`src/rtl/mem_vector_collector_if.sv`:
```
// Bus bundle for mem_vector_collector: memory-side word stream with a
// start/RD_in command, and the vector-side valid/ready write-back port.
// master = the surrounding core (issues loads, feeds words, consumes vectors)
// slave  = the collector itself
interface mem_vector_collector_if #(
  parameter int DATA_W = 16,
  parameter int LANES  = 16,
  parameter int RD_W   = 5
);
  logic                     start;
  logic [RD_W-1:0]          RD_in;
  logic                     in_valid;
  logic [DATA_W-1:0]        input_data;
  logic                     in_ready;
  logic                     out_valid;
  logic                     out_ready;
  logic [RD_W-1:0]          RD_out;
  logic [LANES*DATA_W-1:0]  output_data;

  modport master (
    output start, RD_in, in_valid, input_data, out_ready,
    input  in_ready, out_valid, RD_out, output_data
  );

  modport slave (
    input  start, RD_in, in_valid, input_data, out_ready,
    output in_ready, out_valid, RD_out, output_data
  );
endinterface

```
`src/rtl/mem_vector_collector.sv`:
```
// mem_vector_collector: gathers LANES consecutive DATA_W-bit memory words
// into one packed vector and tags it with a destination register index.
//
// Handshakes: a transfer happens on a rising edge where valid and ready are
// both high. in_valid/in_ready move one word per transfer; out_valid/out_ready
// hand the complete vector to write-back. out_valid is held, with RD_out and
// output_data stable, until out_ready is seen. in_ready and out_valid are
// decoded from the state register only.
//
// Optional feature: define MEM_COLLECT_ABORT_EN to add an abort input that
// cancels a load in COLLECT or HOLD and returns to IDLE.
module mem_vector_collector #(
  parameter  int DATA_W = 16,
  parameter  int LANES  = 16,
  parameter  int RD_W   = 5,
  localparam int CNT_W  = $clog2(LANES) + 1
) (
  input  logic             clk,
  input  logic             rst,
`ifdef MEM_COLLECT_ABORT_EN
  input  logic             abort,
`endif
  mem_vector_collector_if.slave bus,
  output logic             busy,
  output logic [CNT_W-1:0] beat_cnt,
  output logic [1:0]       state_dbg
);

  typedef enum logic [1:0] {
    S_IDLE    = 2'd0,
    S_COLLECT = 2'd1,
    S_HOLD    = 2'd2
  } state_e;

  localparam logic [CNT_W-1:0] LAST_BEAT = CNT_W'(LANES - 1);

  state_e                          state_q, state_d;
  logic [CNT_W-1:0]                beat_q, beat_d;
  logic [RD_W-1:0]                 rd_q, rd_d;
  logic [LANES-1:0][DATA_W-1:0]    lanes_q, lanes_d;
  logic                            accept;

  // Next state, beat counter, destination latch and lane writes.
  always_comb begin
    state_d = state_q;
    beat_d  = beat_q;
    rd_d    = rd_q;
    lanes_d = lanes_q;
    accept  = 1'b0;

    case (state_q)
      S_IDLE: begin
        if (bus.start) begin
          state_d = S_COLLECT;
          rd_d    = bus.RD_in;
          beat_d  = '0;
        end
      end
      S_COLLECT: begin
        // in_ready is high for the whole of COLLECT, so in_valid alone
        // decides the transfer.
        if (bus.in_valid) begin
          accept = 1'b1;
          beat_d = beat_q + 1'b1;
          if (beat_q == LAST_BEAT) begin
            state_d = S_HOLD;
          end
        end
      end
      S_HOLD: begin
        if (bus.out_ready) begin
          if (bus.start) begin
            // Back-to-back load: no idle bubble between vectors.
            state_d = S_COLLECT;
            rd_d    = bus.RD_in;
            beat_d  = '0;
          end else begin
            state_d = S_IDLE;
          end
        end
      end
      default: state_d = S_IDLE;
    endcase

`ifdef MEM_COLLECT_ABORT_EN
    // Abort wins over a word or a vector handshake in the same cycle.
    if (abort && (state_q != S_IDLE)) begin
      state_d = S_IDLE;
      beat_d  = '0;
      rd_d    = rd_q;
      accept  = 1'b0;
    end
`endif

    // Lane k is written only by beat k; other lanes keep old contents.
    for (int k = 0; k < LANES; k++) begin
      if (accept && (beat_q == CNT_W'(k))) begin
        lanes_d[k] = bus.input_data;
      end
    end
  end

  // State, counter, tag and lane registers; reset discards a partial load.
  always_ff @(posedge clk or negedge rst) begin
    if (!rst) begin
      state_q <= S_IDLE;
      beat_q  <= '0;
      rd_q    <= '0;
      lanes_q <= '0;
    end else begin
      state_q <= state_d;
      beat_q  <= beat_d;
      rd_q    <= rd_d;
      lanes_q <= lanes_d;
    end
  end

  assign bus.in_ready    = (state_q == S_COLLECT);
  assign bus.out_valid   = (state_q == S_HOLD);
  assign bus.RD_out      = rd_q;
  assign bus.output_data = lanes_q;
  assign busy            = (state_q != S_IDLE);
  assign beat_cnt        = beat_q;
  assign state_dbg       = state_q;

endmodule

```
`src/flat_wrapper.sv`:
```
// flat-port wrapper written by rule: the top's interface ports become plain ports
module mem_vector_collector_flat 
#(
  parameter  int DATA_W = 16,
  parameter  int LANES  = 16,
  parameter  int RD_W   = 5,
  localparam int CNT_W  = $clog2(LANES) + 1
)
  (clk, rst, busy, beat_cnt, state_dbg, bus_start, bus_RD_in, bus_in_valid, bus_input_data, bus_out_ready, bus_in_ready, bus_out_valid, bus_RD_out, bus_output_data);
  mem_vector_collector_if #(.DATA_W(DATA_W), .LANES(LANES), .RD_W(RD_W)) bus_i ();
  input  logic clk;
  input  logic rst;
  output logic busy;
  output logic [CNT_W-1:0] beat_cnt;
  output logic [1:0] state_dbg;
  input wire logic [$bits(bus_i.start)-1:0] bus_start;
  input wire logic [$bits(bus_i.RD_in)-1:0] bus_RD_in;
  input wire logic [$bits(bus_i.in_valid)-1:0] bus_in_valid;
  input wire logic [$bits(bus_i.input_data)-1:0] bus_input_data;
  input wire logic [$bits(bus_i.out_ready)-1:0] bus_out_ready;
  output wire logic [$bits(bus_i.in_ready)-1:0] bus_in_ready;
  output wire logic [$bits(bus_i.out_valid)-1:0] bus_out_valid;
  output wire logic [$bits(bus_i.RD_out)-1:0] bus_RD_out;
  output wire logic [$bits(bus_i.output_data)-1:0] bus_output_data;
  assign bus_i.start = bus_start;
  assign bus_i.RD_in = bus_RD_in;
  assign bus_i.in_valid = bus_in_valid;
  assign bus_i.input_data = bus_input_data;
  assign bus_i.out_ready = bus_out_ready;
  assign bus_in_ready = bus_i.in_ready;
  assign bus_out_valid = bus_i.out_valid;
  assign bus_RD_out = bus_i.RD_out;
  assign bus_output_data = bus_i.output_data;
  mem_vector_collector #(.DATA_W(DATA_W), .LANES(LANES), .RD_W(RD_W)) u_core (.clk(clk), .rst(rst), .bus(bus_i), .busy(busy), .beat_cnt(beat_cnt), .state_dbg(state_dbg));
endmodule
```
`config.mk`:
```
export PLATFORM = asap7
export DESIGN_NAME = mem_vector_collector_flat
export DESIGN_NICKNAME = d
export VERILOG_FILES = /design/src/rtl/mem_vector_collector_if.sv /design/src/rtl/mem_vector_collector.sv /design/src/flat_wrapper.sv
export SDC_FILE = /design/constraint.sdc
export NUM_CORES = 1
export LEC_CHECK = 0
export BUFFER_PORTS_ARGS = -buffer_cell BUFx2_ASAP7_75t_R
export CAP_MARGIN = 20
export CORE_ASPECT_RATIO = 1.25
export CORE_MARGIN = 2
export CORE_UTILIZATION = 40
export CORNER = BC
export CTS_BUF_LIST = BUFx4_ASAP7_75t_R BUFx8_ASAP7_75t_R
export DETAILED_ROUTE_END_ITERATION = 10
export PLACE_DENSITY = 0.74
export SLEW_MARGIN = 20
export SYNTH_ARGS = -nofsm -noshare
export SYNTH_HDL_FRONTEND = slang
export SYNTH_SLANG_ARGS = --single-unit
```
`constraint.sdc`:
```
# times in ps, capacitances in fF
create_clock -name clk -period 260 [get_ports clk]
set_input_delay 13 -clock clk [delete_from_list [all_inputs] [get_ports clk]]
set_output_delay 13 -clock clk [all_outputs]
set_load 1 [all_outputs]
```
Yosys cells after proc, flatten, opt, wreduce, memory -nomap -nowiden
Cells that the tools add are included.
{"block": "totals", "regBits": 268, "latchBits": 0, "ram_bits": 0, "rom_bits": 0, "in_bits": 26, "out_inout_bits": 271, "elab_cells": 80, "n_memories": 0}
{"block": "op_classes", "add_sub_neg": 1, "mul": 0, "div_mod_pow": 0, "order_cmp": 0, "eq_ne": 21, "n_shift": 0, "mux": 15, "bitwise_logic": 0, "reduce_logical": 24}
{"operator": "$eq 5x4->1 const B", "n": 8}
{"operator": "$mux 5", "n": 5}
{"operator": "$eq 5x3->1 const B", "n": 4}
{"operator": "$logic_and 1x1->1", "n": 16}
{"operator": "$pmux 5 s3", "n": 1}
{"operator": "$eq 5x2->1 const B", "n": 2}
{"operator": "$pmux 5 s2", "n": 1}
{"operator": "$mux 2", "n": 4}
{"operator": "$ne 2x2->1 const B", "n": 3}
{"operator": "$pmux 2 s3", "n": 1}
{"operator": "$add 5x1->5 const B", "n": 1}
{"operator": "$eq 5x1->1 const B", "n": 1}
{"operator": "$logic_not 5->1", "n": 1}
{"operator": "$reduce_and 4->1", "n": 1}
{"operator": "$reduce_bool 2->1", "n": 2}
{"operator": "$mux 1", "n": 3}
{"operator": "$reduce_and 3->1", "n": 1}
{"operator": "$reduce_bool 3->1", "n": 1}
{"operator": "$eq 2x1->1 const B", "n": 1}
{"operator": "$eq 2x2->1 const B", "n": 1}
{"operator": "$logic_not 2->1", "n": 1}
{"operator": "$ne 2x1->1 const B", "n": 1}
{"operator": "$reduce_and 2->1", "n": 1}

Logic depth before layout (Yosys ltp)
Gate-level depths: netlist of the first run.
{"block": "logic_depth", "word_depth": 4, "depth_mapped": 8, "ltp_nobuf": 4}

Least setup slack after synthesis of the first run
Ideal clock, no wire load.
{"block": "synth_path", "kind": "reg-to-reg", "startpoint": "register u_core.beat_q[2] (netlist: u_core.beat_cnt[2])", "endpoint": "register u_core.lanes_q, in the netlist u_core.bus.output_data[246]", "setup_time_ps": 14.6, "t_arrival_ps": 186.3, "required_time_ps": 245.4, "setup_slack_ps": 59.1, "path_stages_with_launch": 8, "n_path_buf": 3, "period_less_slack_ps": 200.9, "path_cell_list": "DFFASRHQNx1 > BUFx4f > OR4x1 > OR5x1 > BUFx6f > INVx3 > BUFx3 > AO21x2"}
{"block": "synth_between", "elab_chain_cells": 2}
{"element": "from (decl)", "line": "mem_vector_collector.sv:38", "source": "logic [CNT_W-1:0] beat_q, beat_d;"}
{"element": "from (signal assigned)", "line": "mem_vector_collector.sv:112", "source": "beat_q <= beat_d;"}
{"element": "$eq 5x4->1", "line": "mem_vector_collector.sv:97", "source": "if (accept && (beat_q == CNT_W'(k))) begin"}
{"element": "$logic_and 1x1->1", "line": "mem_vector_collector.sv:97"}
{"element": "to (signal assigned)", "line": "mem_vector_collector.sv:114", "source": "lanes_q <= lanes_d;"}
{"element": "to (decl)", "line": "mem_vector_collector.sv:40", "source": "logic [LANES-1:0][DATA_W-1:0] lanes_q, lanes_d;"}
No other way between the ends.
A chain may end at the register's enable or synchronous reset.

Worst setup path in the final report of the first run
{"block": "layout_path", "startpoint": "register u_core.beat_q[0] (netlist: u_core.beat_cnt[0])", "endpoint": "register u_core.lanes_q, in the netlist u_core.bus.output_data[114]"}
{"block": "layout_between", "elab_chain_cells": 2}
{"element": "$eq 5x3->1", "line": "mem_vector_collector.sv:97"}
{"element": "$logic_and 1x1->1", "line": "mem_vector_collector.sv:97"}
No other way between the ends.

==> out/metrics.yaml, run 1 <==
die:
  initial_core_util: 0.4074
  dieArea_um2: 618.0
  die_h_um: 27.30
  ios: 297
  die_w_um: 22.64
  core-area_um2: 426.3
  std_cell_rows: 85
sta:
  slew_viol_final: 0
  finClkSkew_ps: 2.227
  grt_setup_unrepaired: "false"
  slew_headroom: 0.3799
  hold_viol_final: 0
  setup_violations: 0
  period_share: 0.8797
  fmaxAchievable_mhz: 4372
  fin_setup_tns_ps: 0
  worstMarginPinSlew_ps: 198.4
  min_period_ps: 228.7
pwr:
  p_per_area_nw_per_um2: 17730
  ir_drop_v: 0.004813
  p_total_mw: 3.874
  power_leakage_nw: 108.7
global_route:
  grt.m3_usage: 0.2026
  first_global_vias: 12160
  grt.total_usage: 0.09800
  grt_pass1_wl_um: 7511
  grt_max_degree: 67
  use_m4: 0.03769
  gr-usage-m2: 0.2091
  busiest_layer: "M2"
  grt_overflow_total: 0
logic_synthesis:
  synth-async-reset-ratio: 1.000
  ys.flop_type: "DFFASRHQNx1"
  synth_warnings: 1
  ys_seq_area_frac: 0.5849
  yosysTopAreaCellShare: 0.5849
  ys_seq_elements: 268
  synth.avg_cell_area_um2: 0.1437
  synth_area_leaders: "DFFASRHQNx1, AO21x1, AND3x1"
  synth_cell_types: 29
  syn_inst: 1209
  synthesis.area_um2: 173.7
  synth_top_cell_by_area: "DFFASRHQNx1"
  synth_most_common_cell: "DFFASRHQNx1"
  ys_top_cells_by_count: "DFFASRHQNx1, INVx1, AO21x1"
clock_tree:
  cts-buffers-inserted: 29
  cts_tree: "built"
  clkTransAtPathRegs_ps: 12
  clock_latency_ps: 63
  cts.sinks: 268
  h-tree-depth: 1
  cts_root_buffer: "BUFx8"
  cts_buffer_depth: 3
placement:
  gp_congestion: 0.5662
  dpl_cell_area_um2: 207.8
  dp.final_hpwl_um: 3622
  io_buffers: 296
layout:
  drive_gt1_frac: 0.2601
  nets: 1819
  final_util: 0.5126
  area_growth_pct: 25.82
  antenna_cells: 0
  final_cell_area_um2: 218.5
drt:
  postRouteWirelength_um: 5164
  drc_errors: 0
  drt_pass1_iterations: 4
  vias: 13760
  avgRoutedWirePerCell_um: 2.612
  drtAntennaViolNets: 0
  first_iter_violations: 389
  viasPerCell: 6.959
critical_path:
  worst-path-buf-inv: 0
  critPathMaxFanout: 17
  end_kind: "flop"
  startpoint: "u_core.beat_cnt[0]"
  cp.depth: 4
  r2r_slack_ps: 31
  start_kind: "flop"
  required_ps: 310
  slowest_delay_ps: 63
  crit_end: "u_core.bus.output_data[114]"
  r2r-end: "u_core.bus.output_data[114]"
  cp_slowest_cell: "DFFASRHQNx1"
  r2r-start: "u_core.beat_cnt[0]"
  r2r_cells: 4
  path_delay_family: "simple AND/OR/NAND/NOR gates"
  critPathKind: "flop to flop"
  crit_arrival_ps: 278
  path_cells: "NOR2x1 > AND4x2 > NAND2x1 > AO21x1"
worst_hold_path:
  hold_path.class: "input pin to flop"
outcome:
  outcome: "complete, no violations"
job:
  cap_violations: 0
-- cell families after synthesis --
group / Yosys count / share of synthesized area
other: 1 / 0.0002518
buffers and inverters: 363 / 0.1120
and+or+nand+nor: 270 / 0.1404
AOI/OAI and AO/OA: 307 / 0.1624
DFF: 268 / 0.5849
-- cell type report --
type | instances | area [um^2]
Timing Repair Buffer | 378 | 28.74
Multi-Input combinational cell | 577 | 52.60
Clock inverter | 3 | 0.2333
Tie cell | 268 | 11.72
Clock buffer | 42 | 6.765
Tap cell | 170 | 4.957
Fill cell | 2122 | 207.8
Sequential cell | 268 | 101.6
Inverter | 271 | 11.93
-- timing repair --
item / CTS / global route
setup buffers: 0 / 0
hold buffers: 52 / 0
hold endpoints to repair: 306 / 0
endpoints found under the setup margin: 0 / 0
resized for setup: 0 / 0
-- layout by cell type, fill, tap and decap left out, types with 23 or more instances in the layout --
| master | n |
|---|---|
| BUFx8 | 34 |
| AOI21x1 | 33 |
| BUFx2 | 347 |
| AND2x2 | 25 |
| AO21x1 | 259 |
| BUFx3 | 23 |
| AND3x1 | 197 |
| NOR2x1 | 23 |
| DFFASRHQNx1 | 268 |
| INVx1 | 267 |
| TIEHIx1 | 268 |
-- worst min-delay path: stages --
cell,delay [ps]
BUFx2,10
BUFx2,26
AND3x1,18
AO21x1,12
-- sequential cells by signal, indices dropped and copies added (netlist names) --
signal	cells
u_core.beat_cnt	5
u_core.state_dbg	2
u_core.bus.output_data	256
u_core.bus.RD_out	5
-- report_power, final --
group	switching, mW	internal, mW	total, mW
sequential	0.132	1.40	1.53
combinational	0.663	0.478	1.14
clock	0.537	0.665	1.20
-- how the worst min path moves through the flow --
stage,start,to,slack (ps),cells after the start
6_report,bus_input_data[11],u_core.bus.output_data[59],3,4
5_1_grt,bus_input_data[1],u_core.bus.output_data[241],2,3
4_1_cts,bus_input_data[0],u_core.bus.output_data[0],0.4,3
3_5_place_dp,bus_RD_in[1],u_core.bus.RD_out[1],28,2
3_3_place_gp,bus_RD_in[1],u_core.bus.RD_out[1],28,2
2_1_floorplan,rst,u_core.beat_cnt[0],-4,0
-- through the flow --
stage / hold WS (ps) / setup WS [ps] / std cells
2_1_floorplan: -3.904 / 59.07 / 1476
3_3_place_gp: 27.71 / 41.46 / 1880
3_5_place_dp: 27.97 / 35.31 / 1880
4_1_cts: 0.4441 / 32.50 / 1977
5_1_grt: 1.568 / 22.59 / 1977
6_report: 3.479 / 31.27 / 1977
-- per-layer routing --
layer | wire, um | part of all wire
M7 | 0 | 0
M6 | 0 | 0
M5 | 276 | 0.053
M4 | 723 | 0.14
M3 | 2500 | 0.48
M2 | 1663 | 0.32
(Power assumes the default switching activity.)
==> inputs of run 2 (changes only) <==
Settings changed: RECOVER_POWER from default to 50.
==> out/metrics.yaml, run 2 (synthesized netlist as in run 1, its figures left out) <==
sta:
  fmaxAchievable_mhz: 4365  # -0.16%
  hold_viol_final: 0  # unchanged
  grt_setup_unrepaired: "false"
  period_share: 0.8812  # +0.001452
  setup_violations: 0  # unchanged
  slew_viol_final: 0  # unchanged
  min_period_ps: 229.1  # +0.3775 ps
  worstMarginPinSlew_ps: 227.0  # +28.54 ps
  fin_setup_tns_ps: 0  # unchanged
  setup_slack_ps: 30.90  # -0.3775 ps
  finClkSkew_ps: 2.224  # -0.002830 ps
  slew_headroom: 0.2907  # -0.08919
clock_tree:
  cts.sinks: 268  # unchanged
  cts_setup_buffers: 0  # unchanged
  cts_buffer_depth: 3  # unchanged
  cts-buffers-inserted: 29  # unchanged
  clock_latency_ps: 63  # about the same
  cts_root_buffer: "BUFx8"
  clkTransAtPathRegs_ps: 12  # about the same
  h-tree-depth: 1  # unchanged
  cts_tree: "built"
layout:
  largest_register_ffs: 256  # unchanged
  multiInputGateArea_um2: 52.60  # unchanged
  ff_latch_area_um2: 101.6  # unchanged
  layout_common_cells: "BUFx2, DFFASRHQNx1, TIEHIx1, INVx1, AO21x1"
  layout_commonest_cell: "BUFx2"
  drive_gt1_frac: 0.2601  # unchanged
  antenna_cells: 0  # unchanged
  fillers: 2125  # +0.14%
  nets: 1819  # unchanged
  final_cells: 1977  # unchanged
  area_growth_pct: 25.48
outcome:
  outcome: "complete, no violations"
critical_path:
  critPathMaxFanout: 17  # unchanged
  critPathKind: "flop to flop"
  crit_arrival_ps: 279  # about the same
  cp_slowest_cell: "DFFASRHQNx1"
  start_kind: "flop"
  required_ps: 310  # about the same
  end_kind: "flop"
  slowest_delay_ps: 63  # about the same
  path_cells: "NOR2x1 > AND4x2 > NAND2x1 > AO21x1"
pwr:
  power_leakage_nw: 108.0  # -0.63%
  p_per_area_nw_per_um2: 17760  # +0.17%
  ir_drop_v: 0.004815  # about the same
job:
  cap_violations: 0  # unchanged
global_route:
  grt_max_degree: 67  # unchanged
  grt.total_usage: 0.09800  # unchanged
  grt_overflow_total: 0  # unchanged
  grt_pass1_wl_um: 7511  # unchanged
  first_global_vias: 12160  # unchanged
worst_hold_path:
  hold_path.class: "input pin to flop"
die:
  die_w_um: 22.64  # unchanged
  dieArea_um2: 618.0  # unchanged
  std_cell_rows: 85  # unchanged
  core-area_um2: 426.3  # unchanged
  die_h_um: 27.30  # unchanged
  initial_core_util: 0.4074  # unchanged
  ios: 297  # unchanged
drt:
  first_iter_violations: 389  # unchanged
  viasPerCell: 6.962  # about the same
  drt_pass1_iterations: 4  # unchanged
  vias: 13760  # +0.044%
  drc_errors: 0  # unchanged
  postRouteWirelength_um: 5166  # about the same
  avgRoutedWirePerCell_um: 2.613  # about the same
  drtAntennaViolNets: 0  # unchanged
placement:
  gp_congestion: 0.5662  # unchanged
  place_worst_setup_slack_ps: 35.31  # unchanged
  io_buffers: 296  # unchanged
  dp.final_hpwl_um: 3622  # unchanged
  dp.cells: 1880  # unchanged
-- run 2: report_power, final --
part / leakage, nW / total, mW / internal (mW) / switching (mW)
clock network: 5.95 / 1.20 / 0.665 / 0.537
registers: 28.6 / 1.53 / 1.40 / 0.132
logic: 73.5 / 1.14 / 0.474 / 0.663
-- run 2: layout make-up --
class,instances,area share
Clock buffer,42,0.03104
Clock inverter,3,0.001070
Inverter,271,0.05472
Multi-Input combinational cell,577,0.2414
Sequential cell,268,0.4661
Tap cell,170,0.02274
Tie cell,268,0.05378
Timing Repair Buffer,378,0.1292
-- run 2: worst max-delay path: cells and delay by family, from the launching register on --
family	cells	cell delay, ps
AOI/OAI and AO/OA	1	24
DFF	1	63
and+or+nand+nor	3	116
-- run 2: worst paths after layout --
check / startpoint / to / slack, ps / depth (start not counted)
worst max-delay path: u_core.beat_cnt[0] / u_core.bus.output_data[114] / 31 / 4
worst min-delay path: bus_input_data[11] / u_core.bus.output_data[59] / 3 / 4
worst max register to register: u_core.beat_cnt[0] / u_core.bus.output_data[114] / 31 / 4
worst min register to register: u_core.bus.output_data[159] / u_core.bus.output_data[159] / 48 / 2
max in group asynchronous: rst / u_core.bus.output_data[166] / 161 / 5
min in group asynchronous: rst / u_core.bus.output_data[225] / 24 / 5
-- run 2: per-layer routing --
metal	wire length, um	GRT usage	vias up
M7	0	0	-
M6	0	0	0
M5	275	0.02965	0
M4	722	0.03769	239
M3	2500	0.2026	1291
M2	1667	0.2091	7522
M1	-	-	4711
-- run 2: timing repair --
action	in CTS	in global routing
setup endpoints to repair	0	0
endpoints found under the hold margin	306	0
hold buffers	52	0
gates resized for setup	0	0
-- run 2: per-stage QoR --
step | area (um^2) | utilization | hold WS, ps | power [mW]
3_5_place_dp | 207.8 | 0.4873 | 27.97 | 2.676
5_1_grt | 218.0 | 0.5113 | 1.568 | 3.999
3_3_place_gp | 207.8 | 0.4873 | 27.71 | 2.664
2_1_floorplan | 185.4 | - | -3.904 | 2.267
6_report | 218.0 | 0.5113 | 3.479 | 3.870
4_1_cts | 218.5 | 0.5126 | 0.4441 | 3.880
==> inputs of run 3 (changes only) <==
Settings changed: ABC_AREA from default to 1, PLACE_DENSITY 0.74 to 0.73.
==> out/metrics.yaml, run 3 <==
pwr:
  power_leakage_nw: 107.1  # -0.79%
  p_per_area_nw_per_um2: 25180  # +42%
  ir_drop_v: 0.005296  # +10%
sta:
  setup_violations: 0  # unchanged
  grt_setup_unrepaired: "false"
  fmaxAchievable_mhz: 4019  # -7.9%
  period_share: 0.9570  # +0.07583
  finClkSkew_ps: 6.176  # +3.952 ps
  slew_viol_final: 0  # unchanged
  worstMarginPinSlew_ps: 202.1  # -24.86 ps
  fin_setup_tns_ps: 0  # unchanged
  hold_viol_final: 0  # unchanged
  min_period_ps: 248.8  # +19.72 ps
  slew_headroom: 0.3684  # +0.07770
clock_tree:
  cts.sinks: 268  # unchanged
  cts-buffers-inserted: 29  # unchanged
  h-tree-depth: 1  # unchanged
  cts_buffer_depth: 3  # unchanged
  clock_latency_ps: 67  # +4 ps
  cts_root_buffer: "BUFx8"
  clkTransAtPathRegs_ps: 12  # about the same
  cts_tree: "built"
drt:
  route.m4.wl_um: 703  # -2.6%
  drtAntennaViolNets: 0  # unchanged
  viasPerCell: 6.778  # -2.6%
  drc_errors: 0  # unchanged
  wl_m2_um: 1835  # +10%
  vias: 13830  # +0.51%
  postRouteWirelength_um: 5400  # +4.5%
  avgRoutedWirePerCell_um: 2.646  # +1.3%
  drt_pass1_iterations: 4  # unchanged
  dr_wl_m3_um: 2668  # +6.7%
  first_iter_violations: 312  # -20%
layout:
  final_cells: 2041  # +3.2%
  layout_common_cells: "OAI21x1, BUFx2, INVx1, DFFASRHQNx1, TIEHIx1"
  area_growth_pct: 24.13
  largest_register_ffs: 256  # unchanged
  drive_gt1_frac: 0.2587  # -0.001377
  layout_commonest_cell: "OAI21x1"
  nets: 1872  # +2.9%
  antenna_cells: 0  # unchanged
logic_synthesis:
  ys_top_cells_by_count: "OAI21x1, INVx1, DFFASRHQNx1"
  yosysTopAreaCellShare: 0.5325  # -0.05239
  synth_cell_types: 24  # -17%
  synth-async-reset-ratio: 1.000  # unchanged
  ys_seq_elements: 268  # unchanged
  synth.avg_cell_area_um2: 0.1535  # +6.8%
  synth_warnings: 1  # unchanged
  syn_inst: 1243  # +2.8%
  synth_top_cell_by_area: "DFFASRHQNx1"
  ys.flop_type: "DFFASRHQNx1"
  synth_most_common_cell: "OAI21x1"
  synthesis.area_um2: 190.8  # +9.8%
  synth_area_leaders: "DFFASRHQNx1, OAI21x1, INVx1"
  ys_seq_area_frac: 0.5325  # -0.05239
critical_path:
  r2r_slack_ps: 11  # -20 ps
  crit_arrival_ps: 298  # +19 ps
  critPathMaxFanout: 32  # +15
  required_ps: 309  # about the same
  start_kind: "flop"
  critPathKind: "flop to flop"
  end_kind: "flop"
outcome:
  outcome: "complete, no violations"
die:
  die_h_um: 28.42  # +4.1%
  dieArea_um2: 668.7  # +8.2%
  ios: 297  # unchanged
  core-area_um2: 467.1  # +9.6%
  die_w_um: 23.53  # +4.0%
  std_cell_rows: 89  # +4.7%
  initial_core_util: 0.4084  # +0.0009727
placement:
  dp.cells: 1943  # +3.4%
  io_buffers: 296  # unchanged
  gp_congestion: 0.5703  # +0.72%
  dp.final_hpwl_um: 3946  # +8.9%
global_route:
  grt_overflow_total: 0  # unchanged
  grt_max_degree: 41  # -39%
  first_global_vias: 12390  # +1.8%
  grt.total_usage: 0.09489  # -0.003110
  grt_pass1_wl_um: 7884  # +5.0%
worst_hold_path:
  hold_path.class: "input pin to flop"
job:
  cap_violations: 0  # unchanged
run 3: changes by cell type after synthesis, moves of 20 or more:
cell,before,now
INVx1,267,288
AND2x2,25,3
BUFx3,8,28
BUFx2,76,37
NAND2x2,0,21
AND3x1,197,2
AO21x1,259,25
AOI21x1,33,2
OAI21x1,0,484
run 3: stage by stage:
| step | hold WS (ps) | setup slack [ps] | instance area, um^2 | utilization | power (mW) |
|---|---|---|---|---|---|
| floorplan | -3.904 | 63.43 | 202.5 | - | 3.905 |
| CTS | 0.1623 | 23.57 | 237.0 | 0.5072 | 6.001 |
| finish | 5.755 | 11.18 | 236.8 | 0.5069 | 5.963 |
| global route | 4.144 | 7.910 | 236.8 | 0.5069 | 6.191 |
| global placement | 22.56 | 33.30 | 225.9 | 0.4836 | 4.691 |
| detailed placement | 25.41 | 27.96 | 225.9 | 0.4836 | 4.724 |
run 3: cells by family after synthesis:
kind of cell / synth area share
compound gates: 0.3091
buf+inv: 0.1137
flops: 0.5325
simple gates: 0.04356
xor+xnor: 0.0008407
other cells: 0.0002293
run 3: worst paths after layout:
kind                                             start                           to  cells after the start
setup / recovery                   u_core.state_dbg[0]  u_core.bus.output_data[168]                      7
hold / removal                       bus_input_data[1]   u_core.bus.output_data[33]                      4
hold reg to reg            u_core.bus.output_data[188]  u_core.bus.output_data[188]                      3
min in group asynchronous                          rst  u_core.bus.output_data[150]                      5
max in group asynchronous                          rst           u_core.beat_cnt[0]                      5
setup reg to reg                   u_core.state_dbg[0]  u_core.bus.output_data[168]                      7
run 3: layer usage:
metal  track usage  up-vias  part of all wire
M7               0        -                 0
M6               0        0                 0
M5         0.01839        0             0.036
M4         0.03957      199              0.13
M3          0.1968     1050              0.49
M2          0.2079     7771              0.34
M1               -     4813                 -
run 3: layout make-up:
class	instances	area (um^2)
timing repair buffer	393	30.03
multi-input combinational	588	67.45
inverter	298	13.34
tie	268	11.72
clock inverter	3	0.1895
fill	2377	230.3
clock buffer	45	7.290
tap	178	5.190
sequential	268	101.6
run 3: where the power goes:
group | internal, mW | total (mW) | switching (mW)
registers | 1.85 | 2.01 | 0.161
clock network | 0.715 | 1.26 | 0.544
logic | 0.955 | 2.69 | 1.74
run 3: critical path, cell delays in order (launching register included):
cell,delay (ps)
DFFASRHQNx1,64
INVx5,14
NAND2x2,20
NOR2x2,25
NAND2x2,29
BUFx6f,25
OAI21x1,16
OAI21x1,8
run 3: what timing repair did:
action	CTS	global route
gates resized for setup	0	0
hold endpoints to repair	161	1
hold buffers	49	1
setup buffers	0	0
